### config.mk
export PLATFORM = ihp-sg13g2
export DESIGN_NAME = loop_sequencer
export DESIGN_NICKNAME = d
export VERILOG_FILES = /design/src/rtl/loop_sequencer.sv
export SDC_FILE = /design/constraint.sdc
export NUM_CORES = 1
export LEC_CHECK = 0
export ABC_AREA = 1
export BUFFER_PORTS_ARGS = -buffer_cell sg13g2_buf_2
export CORE_AREA = 18 18 96 106
export CTS_CLUSTER_DIAMETER = 80
export DETAILED_ROUTE_END_ITERATION = 6
export DIE_AREA = 0 0 114 124
export PLACE_DENSITY = 0.45
export SLEW_MARGIN = 20
export SYNTH_ARGS = -nofsm -noshare
export SYNTH_HDL_FRONTEND = slang
export SYNTH_SLANG_ARGS = --single-unit
### constraint.sdc
create_clock -name clk_in -period 2.6 [get_ports clk_in]
set_clock_uncertainty 0.15 [all_clocks]
set_input_delay 0.13 -clock clk_in [delete_from_list [all_inputs] [get_ports clk_in]]
set_output_delay 0.13 -clock clk_in [all_outputs]
set_load 0.005 [all_outputs]
### src/rtl/loop_sequencer.sv
// loop_sequencer: controller for the two-bank nested-loop compute datapath.
// Owns the outer (i) and inner (j) loop counters, arbitrates bank-0 writes
// between the host load path and compute, and reports busy/done status.
module loop_sequencer #(
  parameter int unsigned I_MAX = 8,
  parameter int unsigned J_MAX = 6,
  parameter int unsigned I_W   = 4,
  parameter int unsigned J_W   = 3
) (
  input  logic               clk_in,
  input  logic               reset,
  input  logic               load,
  input  logic               load_we,
  input  logic               start,
  input  logic               abort,
  output logic [I_W-1:0]     i,
  output logic [J_W-1:0]     j,
  output logic [I_W+J_W-1:0] addr,
  output logic               step_en,
  output logic               wr0,
  output logic               wr1,
  output logic               busy,
  output logic               done,
  output logic [2:0]         state
);

  localparam logic [I_W-1:0] ILast = I_W'(I_MAX - 1);
  localparam logic [J_W-1:0] JLast = J_W'(J_MAX - 1);

  typedef enum logic [2:0] {
    StIdle  = 3'd0,
    StLoad  = 3'd1,
    StReady = 3'd2,
    StInit  = 3'd3,
    StInner = 3'd4,
    StOuter = 3'd5,
    StDone  = 3'd6
  } state_e;

  state_e               r_state, w_state_next;
  logic [I_W-1:0]       r_i, w_i_next;
  logic [J_W-1:0]       r_j, w_j_next;
  logic [I_W+J_W-1:0]   r_ptr, w_ptr_next;

  // State and counter registers; reset also clears the load pointer.
  always_ff @(posedge clk_in) begin
    if (reset) begin
      r_state <= StIdle;
      r_i     <= '0;
      r_j     <= '0;
      r_ptr   <= '0;
    end else begin
      r_state <= w_state_next;
      r_i     <= w_i_next;
      r_j     <= w_j_next;
      r_ptr   <= w_ptr_next;
    end
  end

  // Next-state and counter updates; abort overrides every transition.
  always_comb begin
    w_state_next = r_state;
    w_i_next     = r_i;
    w_j_next     = r_j;
    w_ptr_next   = r_ptr;
    case (r_state)
      StIdle: begin
        if (load) begin
          w_state_next = StLoad;
          w_ptr_next   = '0;
        end
      end
      StLoad: begin
        if (load_we) w_ptr_next = r_ptr + 1'b1;  // wraps naturally
        if (!load)   w_state_next = StReady;
      end
      StReady: begin
        if (load) begin
          w_state_next = StLoad;
          w_ptr_next   = '0;
        end else if (start) begin
          w_state_next = StInit;
          w_i_next     = '0;
        end
      end
      StInit: begin
        w_j_next     = '0;
        w_state_next = StInner;
      end
      StInner: begin
        if (r_j == JLast) w_state_next = StOuter;
        else              w_j_next     = r_j + 1'b1;
      end
      StOuter: begin
        if (r_i == ILast) begin
          w_state_next = StDone;
        end else begin
          w_i_next     = r_i + 1'b1;
          w_state_next = StInit;
        end
      end
      StDone:  w_state_next = StIdle;
      default: w_state_next = StIdle;
    endcase
    if (abort && (r_state != StIdle)) begin
      w_state_next = StIdle;
      w_i_next     = '0;
      w_j_next     = '0;
    end
  end

  // Moore outputs decoded from the registered state (wr0 also qualified by load_we).
  always_comb begin
    i       = r_i;
    j       = r_j;
    state   = r_state;
    addr    = (r_state == StLoad) ? r_ptr : {r_i, r_j};
    wr0     = (r_state == StLoad) && load_we;
    wr1     = (r_state == StInner);
    step_en = (r_state == StInner);
    busy    = (r_state == StInit) || (r_state == StInner) || (r_state == StOuter);
    done    = (r_state == StDone);
  end

endmodule

* After elaboration in Yosys (flattened, before gate mapping)
Index checks and enable logic that the tools add are counted.
** Word-level totals
- Bits in registers :: 17
- Input port bits :: 6
- Output and inout port bits :: 22
- Word-level logic and storage cells :: 57
** Operators by class
- Add/sub/neg operators :: 3
- Equality and inequality tests :: 18
- Multiplexer cells :: 17
- Reductions and logical operators :: 15
** Operator list (count)
- 2-to-1 mux 3 bit :: 7
- 2-to-1 mux 7 bit :: 3
- one-hot mux 3 bit (6 select lines) :: 1
- inequality test 2 bit (second input constant) :: 7
- one-hot mux 7 bit (2 select lines) :: 1
- == test 3 bit (second input constant) :: 4
- 2-to-1 mux 4 bit :: 3
- one-hot mux 4 bit (2 select lines) :: 1
- AND reduction 4 bit :: 2
- adder 7 x 1 -> 7 bit (second input constant) :: 1
- == test 3 x 2 -> 1 bit (second input constant) :: 2
- one-hot mux 3 bit (2 select lines) :: 1
- nonzero test 2 bit :: 3
- adder 4 x 1 -> 4 bit (second input constant) :: 1
- == test 4 x 3 -> 1 bit (second input constant) :: 1
- inequality test 2 x 1 -> 1 bit (second input constant) :: 2
- OR reduction 2 bit :: 2
- adder 3 x 1 -> 3 bit (second input constant) :: 1
- == test 3 x 1 -> 1 bit (second input constant) :: 1
- logical NOT 3 bit :: 1
- inequality test 3 bit (second input constant) :: 1
- AND reduction 3 bit :: 1
- nonzero test 3 bit :: 1
- logical AND 1 bit :: 2
- 2 further kinds :: 3

* Longest topological paths before layout
Gate-level depths: netlist of run 1.
- Depth after elaboration :: 4
- Depth in mapped cells :: 8
- Depth with buffers taken out :: 8

* Worst setup path after synthesis of run 1
OpenSTA, ideal clock, no wires.
- Kind :: reg-to-reg
- From :: register r_state[0], in the netlist state[0]
- To :: register r_ptr[6]
- Library setup time :: 0.119 ns
- Data arrival time :: 0.795 ns
- Data required time :: 2.331 ns
- Slack :: 1.536 ns
- Cell stages (with the launch flop) :: 9
- Buffers on the path :: 0
- Clock period less this slack :: 1.064 ns
- Path through :: dfrbpq_1 inv_2 nor2_1 nand3_1 nand2_2 inv_2 nor2_1 nand4_1 nand2_1
** Between the ends
- Longest elaborated chain between the ends :: 4
- Elaborated cells between the ends (all ways) :: 9
- Those cells by class :: 4 x eq/ne; 1 x mux; 4 x reduce/logical
** Ends and longest elaborated chain
- start, declared :: line 40 : state_e r_state, w_state_next;
- start signal, assigned :: line 48 : r_state <= StIdle;
- start signal, assigned :: line 53 : r_state <= w_state_next;
- == test 3 x 2 -> 1 bit or logical NOT 3 bit (tied branches) :: line 66 : case (r_state)
- OR reduction 2 bit (no line)
- inequality test 2 x 1 -> 1 bit (no line) or nonzero test 2 bit (tied branches)
- AND reduction 3 bit (no line)
- end signal, assigned :: line 56 : r_ptr <= w_ptr_next;
- end, declared :: line 43 : logic [I_W+J_W-1:0] r_ptr, w_ptr_next;
Parallel ways exist; a longest one is shown, timed or not.
A chain may end at the register's enable or synchronous reset.

* Worst setup path after layout of run 1
- From :: register r_state[0], in the netlist state[0]
- To :: output port addr[4]
** Between the ends
- Longest elaborated chain between the ends :: 2
** Ends and longest elaborated chain
- == test 3 x 1 -> 1 bit :: line 117 : addr = (r_state == StLoad) ? r_ptr : {r_i, r_j};
- 2-to-1 mux 7 bit :: line 117
- end, declared :: line 18 : output logic [I_W+J_W-1:0] addr,
Every way passes these cells.

==> results of run 1 <==
==> Yosys cell counts (all sizes together) <==
| library cell | number |
|---|---|
| xnor2 | 1 |
| inv | 27 |
| nand3 | 9 |
| tiehi | 1 |
| nand4 | 3 |
| nor2b | 5 |
| buf | 1 |
| o21ai | 8 |
| nor2 | 17 |
| a21oi | 16 |
| nand2 | 28 |
| nor3 | 10 |
| mux2 | 1 |
| nand2b | 1 |
| dfrbpq | 17 |
==> final cells by class <==
type | count | area, sq um | share of cell area [%]
clock buffer | 5 | 72.6 | 3.05
multi-input combinational | 99 | 895 | 37.5
inverter | 27 | 174 | 7.31
tie | 17 | 123 | 5.18
clock inverter | 3 | 16.3 | 0.685
sequential | 17 | 833 | 35.0
timing repair buffer | 29 | 269 | 11.3
==> state kept, by name, summed over array words and instances, names as in the netlist <==
register  count
j             3
state         3
i             4
r_ptr         7
==> metal layers <==
metal   global-route usage, %  vias to the layer above
Metal2                   10.2                      462
Metal1                      -                      563
Metal4                      0                        0
Metal5                      0                        -
Metal3                   6.68                        2
==> stage by stage <==
stage / setup WS, ps / total power [uW] / util [%]
after global placement: 1360 / 450 / 33.7
after global routing: 1040 / 615 / 35.2
final: 1150 / 589 / 35.2
after CTS: 1140 / 594 / 35.2
after floorplan: 1540 / 421 / -
after detailed placement: 1340 / 450 / 33.7
==> logic make-up after synthesis <==
kind of cell           Yosys count  synth area share, %
other                            1                0.379
XOR/XNOR                         1                0.758
AO/OA/AOI/OAI                   24                 11.4
buffers and inverters           28                 9.47
AND/OR/NAND/NOR                 73                 33.6
flip-flops                      17                 43.5
multiplexers                     1                0.947
==> worst max-delay path: stages, from the launching register on <==
cell and delay (ps):
dfrbpq_1 290, nand2_2 110, nor2_2 110, buf_1 170, nand2_1 100, inv_1 60
a21oi_1 40, buf_2 90
==> worst max path at each step <==
stage / from / to / slack [ps]
4_1_cts: state[0]$_SDFFE_PP0P_ / addr[0] / 1140
2_1_floorplan: state[0]$_SDFFE_PP0P_ / r_ptr[6]$_SDFFE_PP0P_ / 1540
3_5_place_dp: state[0]$_SDFFE_PP0P_ / r_ptr[6]$_SDFFE_PP0P_ / 1340
5_1_grt: state[1]$_SDFFE_PP0P_ / addr[0] / 1040
6_report: state[0]$_SDFFE_PP0P_ / addr[4] / 1150
3_3_place_gp: state[2]$_SDFFE_PP0P_ / state[0]$_SDFFE_PP0P_ / 1360
==> power by group <==
group / total (uW) / internal (uW) / switching, uW
combinational: 76.8 / 29.8 / 47.0
sequential: 370 / 362 / 7.87
clock: 142 / 74.1 / 67.7
==> timing repair <==
action | 4_1_cts | 5_1_grt
endpoints found under the setup margin | 0 | 0
hold buffers | 1 | 0
endpoints found under the hold margin | 1 | 0
==> flow_metrics.env, run 1 <==
export IMPL_status="finished clean"
export IMPL_holdWs_ps=45.2
export IMPL_setup_tns_ps=0
export IMPL_syn_area_per_cell_sq_um=13.2
export IMPL_fin_crit_sh_pct=55.9
export IMPL_fmax_mhz=689
export IMPL_drt_iter0_drc=47
export IMPL_synth_cells=145
export IMPL_cts_resized=0
export IMPL_timing_hold_worst_start="load"
export IMPL_clk_path_buf_depth=2
export IMPL_r2r_slack_ps=1320
export IMPL_hold_viol=0
export IMPL_criticalPathCategory="reg -> out"
export IMPL_dieWidth_um=114
export IMPL_leakagePower_uw=0.275
export IMPL_endpoint_kind="output port"
export IMPL_rr_worst_depth=7
export IMPL_top_layer_used="Metal4"
export IMPL_holdPathEnd="state[1]$_SDFFE_PP0P_"
export IMPL_routed_wl_metal3_um=1670
export IMPL_taps=0
export IMPL_crit_fanout=8
export IMPL_timing_rr_start="state[0]$_SDFFE_PP0P_"
export IMPL_clock_sinks=17
export IMPL_gp_congestion=0.502
export IMPL_synth_area_leaders="dfrbpq_1 43%, a21oi_1 7.6%, nand2_1 7.6%"
export IMPL_worstMarginPinSlew_ps=247
export IMPL_syn_to_final_growth_pct=24.3
export IMPL_cts_tree="built"
export IMPL_post_cts_setup_buffer_count=0
export IMPL_initial_core_util_pct=28.3
export IMPL_grt_pass1_wl_um=6350
export IMPL_grt_usage_pct=4.15
export IMPL_synth_top_cell_area_share_pct=43.5
export IMPL_slew_limit_headroom_pct=90.2
export IMPL_final_common_cell="buf_2"
export IMPL_ir_drop_mv=1.64
export IMPL_hp_class="in -> reg"
export IMPL_grt_ovfl_total=0
export IMPL_core_area_sq_um=6760
export IMPL_ys_seq_area_share_pct=43.5
export IMPL_htreeDepth=2
export IMPL_antenna_found_initial=0
export IMPL_rows=23
export IMPL_final_design_area_no_fill_sq_um=2380
export IMPL_worstReg2RegEnd="r_ptr[5]$_SDFFE_PP0P_"
export IMPL_fp_dieArea_sq_um=14100
export IMPL_root_buffer="buf_4"
export IMPL_final_cells=197
export IMPL_final_max_slew_violation_count=0
export IMPL_drt_metal2_wl_um=2290
export IMPL_period_minus_slack_ps=1450
export IMPL_required_ps=2320
export IMPL_drc=0
export IMPL_arrival_ps=1170
export IMPL_yosys_area_top_type="dfrbpq_1"
export IMPL_rsz0062_at_grt="false"
export IMPL_grt_max_degree=9
export IMPL_ys_warnings_count=1
export IMPL_ys_types=22
export IMPL_viasPerCell=5.21
export IMPL_routed_wl_um=3970
export IMPL_dr_pass1_iters=4
export IMPL_most_common_layout_cells="27 x buf_2, 25 x inv_1, 20 x nand2_1"
export IMPL_fin_nets=202
export IMPL_wire_per_inst_um=20.2
export IMPL_drv_fanout=0
export IMPL_port_buffers=27
export IMPL_place_inst=188
export IMPL_drv_cap=0
export IMPL_die_height_um=124
export IMPL_syn_area_sq_um=1920
export IMPL_antenna_left=0
export IMPL_nFillCells=489
export IMPL_clk_pin_slew_worst_paths_ps=40
export IMPL_hpwl_um=3320
export IMPL_drive_above_1_share_pct=25.9
export IMPL_ys_ff_latch=17
export IMPL_post_dp_cell_area_sq_um=2280
export IMPL_setup_worst_path_start_class="flop"
export IMPL_p_per_area_nw_per_um2=247
export IMPL_cts_buffers=5
export IMPL_ioPinCount=28
export IMPL_clk_latency_ps=190
export IMPL_holdPathStages=4
export IMPL_grt_pass1_vias=1083
export IMPL_dr_wl_metal4_um=7
export IMPL_finalSetupViolations=0
export IMPL_vias=1027
export IMPL_antenna_cells=0
Power figures use the tool's default switching activity.
==> run 2, diff against run 1 <==
--- a/config.mk
+++ b/config.mk
@@ -5,13 +5,13 @@
 export SDC_FILE = /design/constraint.sdc
 export NUM_CORES = 1
 export LEC_CHECK = 0
-export ABC_AREA = 1
+export ABC_AREA = 0
 export BUFFER_PORTS_ARGS = -buffer_cell sg13g2_buf_2
-export CORE_AREA = 18 18 96 106
+export CORE_AREA = 18 18 98 109
 export CTS_CLUSTER_DIAMETER = 80
 export DETAILED_ROUTE_END_ITERATION = 6
-export DIE_AREA = 0 0 114 124
-export PLACE_DENSITY = 0.45
+export DIE_AREA = 0 0 116 127
+export PLACE_DENSITY = 0.47
 export SLEW_MARGIN = 20
 export SYNTH_ARGS = -nofsm -noshare
 export SYNTH_HDL_FRONTEND = slang
==> constraint.sdc (replaced) <==
create_clock -name clk_in -period 1.3 [get_ports clk_in]
set_clock_uncertainty 0.15 [all_clocks]
set_input_delay 0.065 -clock clk_in [delete_from_list [all_inputs] [get_ports clk_in]]
set_output_delay 0.065 -clock clk_in [all_outputs]
set_load 0.005 [all_outputs]
==> run 2 against run 1 <==
Non-clock buffer count is 9 higher. Setup slack worse by 1100 ps. Sequential power rose by 110%. Die area grew 4.2%. Wire length increased by 13%. Utilization rose by 1.1 points. Largest cell class unchanged. Synthesized cell count is 6.9% lower. Critical path type unchanged. First-iteration DRC count grew 55%. Register-to-register slack got worse by 1200 ps. Clock-buffer cell count unchanged.
==> flow_metrics.env, run 2 <==
export IMPL_status="finished clean"
export IMPL_antenna_left=0
export IMPL_yosys_area_top_type="dfrbpq_1"
export IMPL_gp_congestion=0.482
export IMPL_dr_wl_metal4_um=115
export IMPL_most_common_layout_cells="32 x buf_2, 17 x tiehi, 15 x nand2_1, 15 x dfrbpq_1, 13 x nand3_1"
export IMPL_ioPinCount=28
export IMPL_grt_pass1_vias=1070
export IMPL_routed_wl_um=4500
export IMPL_endpoint_kind="output port"
export IMPL_post_cts_setup_buffer_count=0
export IMPL_ir_drop_mv=9.00
export IMPL_crit_chain="nor2b_2 -> and2_1 -> buf_2 -> mux2_1 -> buf_2"
export IMPL_setup_worst_path_start_class="flop"
export IMPL_grt_pass1_wl_um=6780
export IMPL_cpPeakStageDelay_ps=210
export IMPL_synth_cells=135
export IMPL_rsz0062_at_grt="false"
export IMPL_fin_crit_sh_pct=93.4
export IMPL_use_metal2_pct=11.0
export IMPL_p_per_area_nw_per_um2=523
export IMPL_leakagePower_uw=0.281
export IMPL_port_buffers=27
export IMPL_drt_metal2_wl_um=2390
export IMPL_slew_limit_headroom_pct=92.0
export IMPL_root_buffer="buf_4"
export IMPL_fin_nets=197
export IMPL_antenna_cells=0
export IMPL_dieWidth_um=116
export IMPL_rows=23
export IMPL_final_common_cell="buf_2"
export IMPL_ys_seq_area_share_pct=40.5
export IMPL_dr_pass1_iters=4
export IMPL_drc=0
export IMPL_worst_path_max_delay_cell="dfrbpq_1"
export IMPL_grt_metal4_usage_pct=0.0992
export IMPL_grt_ovfl_total=0
export IMPL_largest_reg_flops=7
export IMPL_ys_warnings_count=1
export IMPL_clk_latency_ps=190
export IMPL_final_max_slew_violation_count=0
export IMPL_ys_ff_latch=17
export IMPL_yosysMostFrequentCell="dfrbpq_1"
export IMPL_finalSetupViolations=0
export IMPL_arrival_ps=1000
export IMPL_routed_wl_metal3_um=2000
export IMPL_fmax_mhz=823
export IMPL_syn_area_sq_um=2060
export IMPL_drv_cap=0
export IMPL_syn_area_per_cell_sq_um=15.2
export IMPL_wire_per_inst_um=23.5
export IMPL_clock_sinks=17
export IMPL_yosys_most_used_dff="dfrbpq_1"
export IMPL_clk_path_buf_depth=2
export IMPL_post_dp_cell_area_sq_um=2380
export IMPL_worstMarginPinSlew_ps=201
export IMPL_core_area_sq_um=6930
export IMPL_viasPerCell=5.59
export IMPL_regMostFlops="r_ptr"
export IMPL_synth_area_leaders="dfrbpq_1 40%, nand3_1 5.7%, nand2_1 5.3%"
export IMPL_cts_buffers=5
export IMPL_criticalPathCategory="reg -> out"
export IMPL_vias=1073
export IMPL_clk_pin_slew_worst_paths_ps=40
export IMPL_grt_max_degree=9
export IMPL_final_design_area_no_fill_sq_um=2520
export IMPL_top_usage_layer="Metal2"
export IMPL_htreeDepth=2
export IMPL_ys_types=33
export IMPL_hpwl_um=3560
export IMPL_die_height_um=127
export IMPL_drv_fanout=0
export IMPL_drt_iter0_drc=73
export IMPL_initial_core_util_pct=29.7
export IMPL_hp_class="in -> reg"
export IMPL_drive_above_1_share_pct=24.0
export IMPL_antenna_found_initial=0
export IMPL_fp_dieArea_sq_um=14700
export IMPL_grt_util_metal3_pct=6.79
export IMPL_crit_top_cell="buf_2"
export IMPL_required_ps=1090
export IMPL_crit_fanout=6
export IMPL_taps=0
export IMPL_syn_to_final_growth_pct=22.4
export IMPL_period_minus_slack_ps=1210
export IMPL_grt_usage_pct=4.32
export IMPL_synth_top_cell_area_share_pct=40.5
export IMPL_synthTopCellsByCount="17 x dfrbpq_1, 15 x nand2_1, 13 x nand3_1, 10 x a21oi_1, 10 x o21ai_1"
export IMPL_cts_tree="built"
export IMPL_setup_tns_ps=0
export IMPL_hold_viol=0
## run 2: final cells by class
class	instances	area [sq um]
fill	475	4410
multi-input combinational	105	1080
sequential	17	836
timing repair buffer	38	352
tie	17	123
clock buffer	5	72.6
inverter	7	39.9
clock inverter	3	16.3
## run 2: logic make-up after synthesis
group                     share of synthesized area (%)
and+or+nand+nor                                    31.7
AOI/OAI and AO/OA                                  12.3
DFF                                                40.5
buffers and inverters                              6.97
muxes                                              5.29
xor gates and xnor gates                           2.82
other                                             0.353
## run 2: power by group
part           switching (uW)  internal, uW
clock network             138           148
logic                     147           122
registers                21.3           740
## run 2: through the flow
step / setup slack, ps / util, % / hold slack, ps / std cells / total power [uW]
final: 85.3 / 36.4 / 16.3 / 192 / 1320
after global routing: 4.99 / 36.4 / 18.9 / 192 / 1380
after CTS: 47.2 / 36.2 / 12.7 / 192 / 1320
after detailed placement: 98.7 / 34.4 / 104 / 182 / 1030
after global placement: 91.4 / 34.4 / 103 / 182 / 1030
after floorplan: 211 / - / -32.3 / 151 / 955
## run 2: what timing repair did
item / CTS / global route
hold buffers: 2 / 0
hold endpoints to repair: 4 / 0
resized for setup: 2 / 4
setup endpoints to repair: 3 / 6
## run 2: critical path: cells and delay by family (launching register included)
| kind | cells | cell delay, ps |
|---|---|---|
| AND/OR/NAND/NOR | 2 | 220 |
| flip-flops | 1 | 210 |
| buffers and inverters | 2 | 200 |
| multiplexers | 1 | 170 |
## run 2: path summary, 6_finish.rpt
path / start / end / slack [ps] / cells past startpoint
setup / recovery: state[0]$_SDFFE_PP0P_ / addr[5] / 90 / 5
hold / removal: abort / i[0]$_SDFFE_PP0P_ / 20 / 4
setup reg to reg: state[1]$_SDFFE_PP0P_ / i[0]$_SDFFE_PP0P_ / 120 / 5
hold reg to reg: r_ptr[6]$_SDFFE_PP0P_ / r_ptr[6]$_SDFFE_PP0P_ / 170 / 2
## run 2: layer usage
| layer | share of wire [%] | vias to the layer above |
|---|---|---|
| Metal1 | - | 578 |
| Metal2 | 53 | 471 |
| Metal3 | 44 | 24 |
| Metal4 | 2.6 | 0 |
| Metal5 | 0 | - |
==> run 3, diff against run 2 <==
--- a/config.mk
+++ b/config.mk
@@ -12,6 +12,7 @@
 export DETAILED_ROUTE_END_ITERATION = 6
 export DIE_AREA = 0 0 116 127
 export PLACE_DENSITY = 0.47
+export RECOVER_POWER = 25
 export SLEW_MARGIN = 20
 export SYNTH_ARGS = -nofsm -noshare
 export SYNTH_HDL_FRONTEND = slang
==> run 3 against run 2 <==
Sequential share of layout area is 0.17 points higher. Clock-buffer cell count unchanged. Worst hold slack got worse by 2.5 ps. First-iteration DRC count fell by 5.5%. Largest cell class unchanged. Highest routed layer unchanged. Flip-flop and latch count unchanged. Critical endpoint unchanged. Combinational power is essentially flat. Register-to-register slack is essentially flat. Via count fell by 0.37%. Setup slack about the same. Total power about the same. Clock power barely moved. Design area shrank 0.50%.
==> flow_metrics.env, run 3 (same netlist as run 2, synthesis figures left out) <==
export IMPL_status="finished clean"
export IMPL_leakagePower_uw=0.281
export IMPL_initial_core_util_pct=29.7
export IMPL_dieWidth_um=116
export IMPL_rsz0062_at_grt="false"
export IMPL_rows=23
export IMPL_slew_limit_headroom_pct=92.3
export IMPL_endpoint_kind="output port"
export IMPL_finalSetupViolations=0
export IMPL_grt_usage_pct=4.32
export IMPL_largest_reg_flops=7
export IMPL_setup_worst_path_start_class="flop"
export IMPL_drv_cap=0
export IMPL_viasPerCell=5.57
export IMPL_drive_above_1_share_pct=20.3
export IMPL_grt_ovfl_total=0
export IMPL_drv_fanout=0
export IMPL_criticalPathCategory="reg -> out"
export IMPL_grt_pass1_wl_um=6780
export IMPL_crit_top_cell="buf_2"
export IMPL_dr_pass1_iters=4
export IMPL_clock_sinks=17
export IMPL_total_power_uw=1320
export IMPL_p_per_area_nw_per_um2=526
export IMPL_fin_crit_sh_pct=93.4
export IMPL_hold_viol=0
export IMPL_worst_path_max_delay_cell="dfrbpq_1"
export IMPL_cts_tree="built"
export IMPL_wire_per_inst_um=23.3
export IMPL_cp_top_family="simple AND/OR/NAND/NOR gates"
export IMPL_antenna_left=0
export IMPL_fmax_mhz=823
export IMPL_htreeDepth=2
export IMPL_period_minus_slack_ps=1210
export IMPL_setup_tns_ps=0
export IMPL_gp_congestion=0.482
export IMPL_cts_buffers=5
export IMPL_crit_chain="nor2b_2 -> and2_1 -> buf_2 -> mux2_1 -> buf_2"
export IMPL_taps=0
export IMPL_ir_drop_mv=8.98
export IMPL_grt_max_degree=9
export IMPL_clk_latency_ps=190
export IMPL_core_area_sq_um=6930
export IMPL_worstMarginPinSlew_ps=193
export IMPL_grt_pass1_vias=1070
export IMPL_vias=1069
export IMPL_arrival_ps=1000
export IMPL_clk_pin_slew_worst_paths_ps=40
export IMPL_antenna_cells=0
export IMPL_setup_slack_ps=85.6
export IMPL_crit_buf_inv=2
export IMPL_antenna_found_initial=0
export IMPL_hpwl_um=3560
export IMPL_die_height_um=127
export IMPL_hp_class="in -> reg"
export IMPL_cpPeakStageDelay_ps=210
export IMPL_dp_slack_ps=98.7
export IMPL_port_buffers=27
export IMPL_regMostFlops="r_ptr"
export IMPL_required_ps=1090
export IMPL_clk_path_buf_depth=2
export IMPL_root_buffer="buf_4"
export IMPL_drc=0
export IMPL_fin_nets=197
export IMPL_most_common_layout_cells="25 x buf_2, 17 x tiehi, 15 x nand2_1, 15 x dfrbpq_1, 13 x nand3_1"
export IMPL_ioPinCount=28
export IMPL_final_max_slew_violation_count=0
export IMPL_drt_iter0_drc=69
export IMPL_crit_fanout=6
export IMPL_routed_wl_um=4480
export IMPL_final_common_cell="buf_2"
export IMPL_fp_dieArea_sq_um=14700
export IMPL_syn_to_final_growth_pct=21.8
-- run 3: power breakdown --
part           internal, uW  switching [uW]
Combinational           122             147
Sequential              740            21.3
Clock                   148             138
-- run 3: area by class of cell --
class                   count  area, sq um
clock buffers               5         72.6
clock inverters             3         16.3
fillers                   480         4420
inverters                   7         39.9
multi-input cells         105         1080
flip-flops and latches     17          836
tie cells                  17          123
repair buffers             38          339
-- run 3: final timing paths --
path | start | endpoint | slack (ps) | cells past startpoint
max | state[0]$_SDFFE_PP0P_ | addr[5] | 90 | 5
min reg2reg | r_ptr[6]$_SDFFE_PP0P_ | r_ptr[6]$_SDFFE_PP0P_ | 170 | 2
min | abort | i[0]$_SDFFE_PP0P_ | 10 | 4
max reg2reg | state[1]$_SDFFE_PP0P_ | i[0]$_SDFFE_PP0P_ | 110 | 5
-- run 3: layer usage --
metal / track usage (%) / vias to the layer above / wire length, um
Metal1: - / 579 / -
Metal2: 11.0 / 466 / 2410
Metal3: 6.79 / 24 / 1980
Metal4: 0.0992 / 0 / 95
Metal5: 0 / - / 0
-- run 3: stage by stage --
| stage | instance area [sq um] | util [%] | hold WS, ps | instances |
|---|---|---|---|---|
| after global placement | 2380 | 34.4 | 103 | 182 |
| after global routing | 2510 | 36.2 | 18.9 | 192 |
| after CTS | 2510 | 36.2 | 12.7 | 192 |
| after floorplan | 2170 | - | -32.3 | 151 |
| final | 2510 | 36.2 | 13.7 | 192 |
| after detailed placement | 2380 | 34.4 | 104 | 182 |
-- run 3: tightest hold or removal path: cells and delay by family --
family / cells / cell delay (ps)
AND/OR/NAND/NOR: 1 / 40
AO/OA/AOI/OAI: 2 / 160
buffers and inverters: 1 / 50
-- run 3: what timing repair did --
action | in CTS | in global routing
setup buffers | 0 | 0
hold buffers | 2 | 0
setup endpoints to repair | 3 | 6
endpoints found under the hold margin | 4 | 0
cloned | 0 | 0
resized for setup | 2 | 4
